File: src/rtl/apb_slv_regbank.sv
// APB4 slave register bank: DEPTH word registers with byte strobes, programmable
// wait states, PSLVERR on misaligned/out-of-range/read-only-write access.
module apb_slv_regbank #(
    parameter int ADDR_WIDTH  = 8,
    parameter int DATA_WIDTH  = 32,
    parameter int DEPTH       = 16,
    parameter int RO_BASE     = 12,
    parameter int WAIT_STATES = 0
) (
    input  logic                                  PCLK,
    input  logic                                  PRESETn,
    input  logic                                  PSELx,
    input  logic                                  PENABLE,
    input  logic                                  PWRITE,
    input  logic [ADDR_WIDTH-1:0]                 PADDR,
    input  logic [DATA_WIDTH-1:0]                 PWDATA,
    input  logic [DATA_WIDTH/8-1:0]               PSTRB,
    input  logic [(DEPTH-RO_BASE)*DATA_WIDTH-1:0] hw_status,
    output logic [DATA_WIDTH-1:0]                 PRDATA,
    output logic                                  PREADY,
    output logic                                  PSLVERR
);
    localparam int NB  = DATA_WIDTH / 8;
    localparam int LSB = $clog2(NB);
    localparam int NRO = DEPTH - RO_BASE;
    localparam int NRW = (RO_BASE > 0) ? RO_BASE : 1;

    typedef enum logic {IDLE, ACCESS} state_t;

    state_t                  state;
    logic [3:0]              cnt;
    logic [ADDR_WIDTH-1:0]   lat_idx;
    logic                    lat_wr;
    logic                    lat_err;
    logic [DATA_WIDTH-1:0]   regs [NRW];

    logic [ADDR_WIDTH-1:0]   idx;
    logic                    err;
    logic                    setup;
    logic                    done;
    logic                    wr_fire;
    logic [DATA_WIDTH-1:0]   rd_val;

    // Address decode is evaluated only at the setup edge and latched for the access phase.
    assign idx = PADDR >> LSB;
    assign err = ((PADDR & ADDR_WIDTH'(NB - 1)) != '0)
              || ({1'b0, idx} >= (ADDR_WIDTH + 1)'(DEPTH))
              || (PWRITE && ({1'b0, idx} >= (ADDR_WIDTH + 1)'(RO_BASE)));

    always_comb begin
        rd_val = '0;
        for (int i = 0; i < RO_BASE; i++)
            if (idx == ADDR_WIDTH'(i)) rd_val = regs[i];
        for (int i = 0; i < NRO; i++)
            if (idx == ADDR_WIDTH'(RO_BASE + i)) rd_val = hw_status[i*DATA_WIDTH +: DATA_WIDTH];
    end

    // PREADY decodes registered state only, so there is no combinational path from the bus.
    assign PREADY  = (state == ACCESS) && (cnt == 4'd0);
    assign PSLVERR = PREADY && lat_err;
    assign setup   = (state == IDLE) && PSELx && !PENABLE;
    assign done    = PREADY && PSELx && PENABLE;
    assign wr_fire = done && lat_wr && !lat_err;

    always_ff @(posedge PCLK or negedge PRESETn) begin
        if (!PRESETn) begin
            state   <= IDLE;
            cnt     <= '0;
            lat_idx <= '0;
            lat_wr  <= 1'b0;
            lat_err <= 1'b0;
            PRDATA  <= '0;
        end else if (state == IDLE) begin
            if (setup) begin
                state   <= ACCESS;
                cnt     <= 4'(WAIT_STATES);
                lat_idx <= idx;
                lat_wr  <= PWRITE;
                lat_err <= err;
                PRDATA  <= (!PWRITE && !err) ? rd_val : '0;
            end
        end else begin
            // Deselect mid-access abandons the transfer; completion returns to IDLE.
            if (!PSELx || done) begin
                state  <= IDLE;
                cnt    <= '0;
                PRDATA <= '0;
            end else if (cnt != 4'd0) begin
                cnt <= cnt - 4'd1;
            end
        end
    end

    always_ff @(posedge PCLK or negedge PRESETn) begin
        if (!PRESETn) begin
            for (int i = 0; i < NRW; i++) regs[i] <= '0;
        end else if (wr_fire) begin
            for (int i = 0; i < RO_BASE; i++)
                if (lat_idx == ADDR_WIDTH'(i))
                    for (int b = 0; b < NB; b++)
                        if (PSTRB[b]) regs[i][8*b +: 8] <= PWDATA[8*b +: 8];
        end
    end

endmodule
File: config.mk
export PLATFORM = asap7
export DESIGN_NAME = apb_slv_regbank
export DESIGN_NICKNAME = d
export VERILOG_FILES = /design/src/rtl/apb_slv_regbank.sv
export SDC_FILE = /design/constraint.sdc
export NUM_CORES = 1
export LEC_CHECK = 0
export BUFFER_PORTS_ARGS = -buffer_cell BUFx2_ASAP7_75t_R
export CAP_MARGIN = 0
export CORE_UTILIZATION = 67
export CORNER = WC
export CTS_BUF_LIST = BUFx8_ASAP7_75t_R
export DETAILED_ROUTE_END_ITERATION = 8
export PLACE_DENSITY = 0.9
export SLEW_MARGIN = 20
export SYNTH_ARGS = -nofsm -noshare
export SYNTH_HDL_FRONTEND = slang
export SYNTH_SLANG_ARGS = --single-unit
File: constraint.sdc
# times in ps, capacitances in fF
create_clock -name PCLK -period 880 [get_ports PCLK]
set_clock_uncertainty 10 [all_clocks]
set_input_delay 176 -clock PCLK [delete_from_list [all_inputs] [get_ports PCLK]]
set_output_delay 176 -clock PCLK [all_outputs]
set_load 5 [all_outputs]
==> results of run 1 <==
## metal layers
layer / global-route usage (%) / share of wire (%)
M3: 30.9 / 45
M2: 42.7 / 29
M7: 0.220 / 0.19
M5: 2.98 / 2.5
M4: 6.63 / 24
M6: 0 / 0.17
## area by class of cell
class / instances / area share [%]
clock buffers: 64 / 3.00
clock inverters: 24 / 0.301
inverters: 62 / 0.726
multi-input cells: 1519 / 39.8
flip-flops and latches: 429 / 43.5
well taps: 164 / 1.28
tie cells: 429 / 5.02
repair buffers: 277 / 6.34
## logic make-up after synthesis
kind of cell              count (synthesis)
and+or+nand+nor                         664
xor gates and xnor gates                  2
AOI/OAI and AO/OA                       853
DFF                                     429
buffers and inverters                   263
other                                     1
## cells in the mapped netlist (all sizes together), types with 37 or more instances
cell type	n
NOR2	422
OR2	40
NAND2	72
BUF	201
AND3	48
AO221	44
DFFASRHQN	429
OA21	91
AND2	37
OA211	89
OA22	71
AO21	485
INV	62
## power breakdown
part / switching [mW] / internal [mW] / total (mW) / leakage, nW
logic: 0.0584 / 0.0358 / 0.0969 / 2710
registers: 0.00551 / 0.385 / 0.392 / 1280
clock network: 0.156 / 0.196 / 0.352 / 221
## registers in the layout, indices dropped and copies added (netlist names)
name	flops
regs	384
PRDATA	32
lat_idx	6
cnt	4
lat_err	1
lat_wr	1
state	1
## cell usage in the layout, fill, tap and decap left out, types with 18 or more instances in the layout
| cell | count |
|---|---|
| AND3x1 | 48 |
| NOR2x1 | 422 |
| OA22x2 | 71 |
| OR3x1 | 18 |
| OA211x2 | 89 |
| AND2x2 | 36 |
| AO221x1 | 44 |
| NAND2x1 | 72 |
| BUFx2 | 226 |
| TIEHIx1 | 429 |
| OA21x2 | 91 |
| OR2x2 | 40 |
| AO21x1 | 484 |
| DFFASRHQNx1 | 429 |
| INVx1 | 82 |
| BUFx8 | 65 |
## worst paths after layout
check / end / slack, ps
worst min register to register: PRDATA[7]$_DFFE_PN0P_ / 74
worst max register to register: regs[165]$_DFFE_PN0P_ / 178
max in group asynchronous: regs[248]$_DFFE_PN0P_ / 548
worst min-delay path: PRDATA[15]$_DFFE_PN0P_ / 48
min in group PCLK: PRDATA[7]$_DFFE_PN0P_ / 74
worst max-delay path: regs[165]$_DFFE_PN0P_ / 178
## through the flow
step | total power [mW] | setup WS [ps]
3_3_place_gp | 0.491 | 117
6_report | 0.841 | 178
2_1_floorplan | 0.462 | 258
5_1_grt | 0.858 | 160
4_1_cts | 0.833 | 184
3_5_place_dp | 0.492 | 109
## worst max-delay path, delay by kind of cell (launching register included)
family / cells / cell delay [ps]
AO/OA/AOI/OAI: 1 / 42
flip-flops: 1 / 116
AND/OR/NAND/NOR: 6 / 505
==> results.py, run 1 <==
metrics = {
    "timing": {
        "hold_violations": 0,
        "fin_setup_tns_ps": 0,
        "worst_slew_pin_slew_ps": 258,
        "setup_viol": 0,
        "timing.fmax_mhz": 1420,
        "drv_slew": 0,
        "period_share_pct": 79.8,
        "relSlewSlack_pct": 19.5,
        "hold_ws_ps": 48.4,
        "period_minus_slack_ps": 702,
        "rsz0062_at_grt": "false",
    },
    "setup_path": {
        "path_class": "flip-flop to flip-flop",
        "rr_worst_depth": 7,
        "cp.arrival_ps": 808,
        "crit_chain": "AND4x1 > AND2x4 > AND5x2 > NAND2x1 > NOR2x1 > NOR2x1 > AO21x1",
        "cpPeakStageDelay_ps": 139,
        "crit_top_cell": "NOR2x1",
        "crit_path_start": "cnt[0]$_DFFE_PN0P_",
        "timing.rr.start": "cnt[0]$_DFFE_PN0P_",
        "worstPathRequired_ps": 986,
        "crit_path_top_delay_cell": "AND5x2",
        "critPathMaxFanout": 36,
        "worstSetupStartpointType": "flip-flop",
        "critPathCaptureType": "flip-flop",
    },
    "layout": {
        "multi_input_area_um2": 149,
        "nets": 2944,
        "syn2layout_area_growth_pct": 12.9,
        "final-instance-count-excl-fill": 2968,
        "final_core_util_pct": 76.0,
        "seq_area_um2": 163,
        "drive_gt1_share_pct": 24.8,
        "antenna_cells": 0,
        "nFillCells": 2166,
        "fin_area_um2": 373,
    },
    "yosys": {
        "synth_simple_gate_area_share_pct": 17.8,
        "ys_async_sr_fraction_pct": 100,
        "synth_compound_area_share_pct": 27.0,
        "synth_comb_area_leader": "compound AO/OA/AOI/OAI gates",
        "synth_cell_types": 37,
        "synth-xor-area-share_pct": 0.0969,
        "synth.avg_cell_area_um2": 0.150,
        "ys_top_cells_by_area": "DFFASRHQNx1, AO21x1, NOR2x1",
        "synth-seq-cells": 429,
        "ys_warn_count": 1,
        "synth_fa_ha_area_share_pct": 0,
        "netlist_instances": 2212,
        "syn-cell-area_um2": 331,
        "synth_top_area_share_pct": 49.1,
        "synth_top_cell_by_area": "DFFASRHQNx1",
        "synthFlopType": "DFFASRHQNx1",
        "yosysSeqAreaShare_pct": 49.1,
    },
    "clock_network": {
        "cts.sink_count": 429,
        "cts_tree": "built",
        "clk_latency_ps": 130,
        "cts_resized": 0,
        "clockBufferDepth": 3,
        "cts_setup_buffers": 0,
        "cts_made_buffers": 49,
        "cts_max_level": 2,
        "hold_buffers": 0,
        "clk_transition_reported_paths_ps": 23,
        "clockRootBuffer": "BUFx8",
    },
    "place": {
        "placedCellCount": 2846,
        "gp_congestion": 0.627,
        "place_area_um2": 356,
        "port_buffers": 210,
        "dp_hpwl_mm": 5.77,
    },
    "power_and_ir_drop": {
        "peakVddDrop_v": 0.00129,
        "p_leak_nw": 4210,
        "p_per_area_nw_per_um2": 2250,
    },
    "route": {
        "dr_wl_m4_mm": 1.97,
        "viasPerCell": 8.46,
        "vias": 25100,
        "dr.first_iter.drc_count": 931,
        "wl_mm": 8.34,
        "drcViolationCount": 0,
        "wl_m3_mm": 3.74,
        "wl_m2_mm": 2.39,
        "routedWlPerCell_um": 2.81,
        "dr.pass1.iters": 5,
        "ant_nets": 0,
    },
    "min_path": {
        "worst_hold_path_type": "input pin to asynchronous set/reset pin",
    },
    "floorplanning": {
        "die_w_um": 24.2,
        "io_pins": 211,
        "dieArea_um2": 587,
        "core_um2": 491,
        "die_h_um": 24.2,
        "row_count": 82,
        "start_util_pct": 67.3,
    },
    "outcome": {
        "outcome": "complete, no violations",
    },
    "global_routing": {
        "grt_max_degree": 82,
        "grt_pass1_wl_mm": 12.5,
        "grt_pass1_vias": 21700,
        "grt_usage_pct": 16.7,
        "grt_overflow": 0,
    },
    "flow_run": {
        "drv_cap": 0,
    },
}
Note: power is estimated with default switching activity, not from simulation.
==> inputs of run 2 (changes only) <==
Settings changed: CORE_UTILIZATION 67 to 62, PLACE_DENSITY 0.9 to 0.84.
Clock period 880 ps to 682 ps, I/O delays scaled along.
==> results.py, run 2 (synthesized netlist as in run 1, its figures left out) <==
metrics = {
    "setup_path": {
        "crit_path_top_delay_cell": "DFFASRHQNx1",
        "cpPeakStageDelay_ps": 115,
        "timing.rr.start": "cnt[0]$_DFFE_PN0P_",
        "rr_worst_depth": 9,
        "critPathCaptureType": "flip-flop",
        "cp.buffers_inverters": 2,
        "critPathMaxFanout": 28,
        "ff2ff_setup_slack_ps": 62,
        "worstSetupStartpointType": "flip-flop",
        "path_class": "flip-flop to flip-flop",
        "r2r-end": "regs[37]$_DFFE_PN0P_",
        "cp.arrival_ps": 725,
        "worstPathRequired_ps": 786,
        "crit_top_cell": "NOR2x1",
        "path_delay_family": "simple AND/OR/NAND/NOR gates",
        "crit_chain": "AND4x1 > AND2x4 > AND5x2 > BUFx6f > NAND2x1 > NOR2x1 > BUFx2 > NOR2x1 > AO21x1",
    },
    "global_routing": {
        "grt_usage_pct": 15.6,
        "grt_max_degree": 74,
        "grt_pass1_vias": 21900,
        "grt_overflow": 0,
        "grt_pass1_wl_mm": 12.7,
    },
    "timing": {
        "drv_slew": 0,
        "hold_violations": 0,
        "period_share_pct": 90.9,
        "hold_ws_ps": 9.22,
        "timing.fmax_mhz": 1610,
        "setup_viol": 0,
        "worst_slew_pin_slew_ps": 237,
        "period_minus_slack_ps": 620,
        "rsz0062_at_grt": "false",
        "relSlewSlack_pct": 26.1,
        "fin_setup_tns_ps": 0,
    },
    "layout": {
        "regMostFlops": "regs",
        "layout.cells.most_common_list": "AO21x1, DFFASRHQNx1, TIEHIx1, NOR2x1, BUFx2",
        "nets": 2987,
        "reg_top3": "regs: 384 flops, PRDATA: 32 flops, lat_idx: 6 flops",
        "largest_reg_flops": 384,
        "antenna_cells": 0,
        "syn2layout_area_growth_pct": 13.3,
        "nFillCells": 2610,
        "drive_gt1_share_pct": 26.3,
        "final-instance-count-excl-fill": 3013,
        "fin_area_um2": 375,
        "mostFrequentLayoutCell": "AO21x1",
    },
    "clock_network": {
        "cts_made_buffers": 51,
        "clockBufferDepth": 3,
        "clk_latency_ps": 128,
        "clk_transition_reported_paths_ps": 23,
        "cts_tree": "built",
        "hold_buffers": 0,
        "cts_max_level": 2,
        "cts.sink_count": 429,
        "cts_setup_buffers": 0,
        "cts_resized": 0,
        "clockRootBuffer": "BUFx8",
    },
    "route": {
        "dr_wl_m4_mm": 1.78,
        "wl_mm": 8.36,
        "vias": 25100,
        "dr.pass1.iters": 4,
        "ant_nets": 0,
        "drcViolationCount": 0,
        "wl_m3_mm": 3.77,
        "viasPerCell": 8.32,
        "dr.first_iter.drc_count": 876,
        "routedWlPerCell_um": 2.77,
        "wl_m2_mm": 2.62,
    },
    "floorplanning": {
        "die_h_um": 25.1,
        "start_util_pct": 62.5,
        "die_w_um": 25.1,
        "io_pins": 211,
        "dieArea_um2": 630,
        "row_count": 85,
        "core_um2": 529,
    },
    "place": {
        "port_buffers": 210,
        "dp_hpwl_mm": 5.92,
        "place_area_um2": 362,
        "placedCellCount": 2927,
        "gp_congestion": 0.633,
    },
    "flow_run": {
        "drv_cap": 0,
    },
    "min_path": {
        "worst_hold_path_type": "input pin to asynchronous set/reset pin",
    },
    "outcome": {
        "outcome": "complete, no violations",
    },
    "power_and_ir_drop": {
        "p_per_area_nw_per_um2": 2910,
        "peakVddDrop_v": 0.00156,
        "p_leak_nw": 4210,
        "total_power_mw": 1.09,
    },
}
-- run 2: routing by layer --
layer | share of wire, % | GRT usage [%]
M7 | 0 | 0
M6 | 0.060 | 0
M5 | 2.1 | 2.46
M4 | 21 | 6.62
M3 | 45 | 29.0
M2 | 31 | 39.5
-- run 2: power breakdown --
group	internal [mW]	leakage (nW)	switching [mW]
sequential	0.497	1280	0.00722
clock	0.257	229	0.205
combinational	0.0441	2710	0.0759
total	0.799	4210	0.288
-- run 2: layout make-up --
type                       count  area, um2  area share, %
clock buffer                  65       11.4           3.03
timing repair buffer         318       24.6           6.55
clock inverter                21       1.20          0.319
multi-input combinational   1519        149           39.7
sequential                   429        163           43.4
tap                          170       4.96           1.32
tie                          429       18.8           5.01
inverter                      62       2.71          0.724
-- run 2: through the flow --
stage | util, % | worst slack, ps
6_report | 70.8 | 61.8
5_1_grt | 70.8 | 45.2
4_1_cts | 70.8 | 70.1
3_5_place_dp | 68.5 | 20.8
3_3_place_gp | 68.5 | 23.4
2_1_floorplan | - | 100
-- run 2: worst max path at each step --
| stage | start | cells past startpoint | end | slack [ps] |
|---|---|---|---|---|
| after global placement | PADDR[4] | 9 | PRDATA[6]$_DFFE_PN0P_ | 23 |
| after floorplan | PADDR[6] | 9 | PRDATA[7]$_DFFE_PN0P_ | 100 |
| after CTS | cnt[0]$_DFFE_PN0P_ | 9 | regs[273]$_DFFE_PN0P_ | 70 |
| after global routing | cnt[0]$_DFFE_PN0P_ | 9 | regs[180]$_DFFE_PN0P_ | 45 |
| final | cnt[0]$_DFFE_PN0P_ | 9 | regs[37]$_DFFE_PN0P_ | 62 |
| after detailed placement | PADDR[6] | 9 | PRDATA[13]$_DFFE_PN0P_ | 21 |
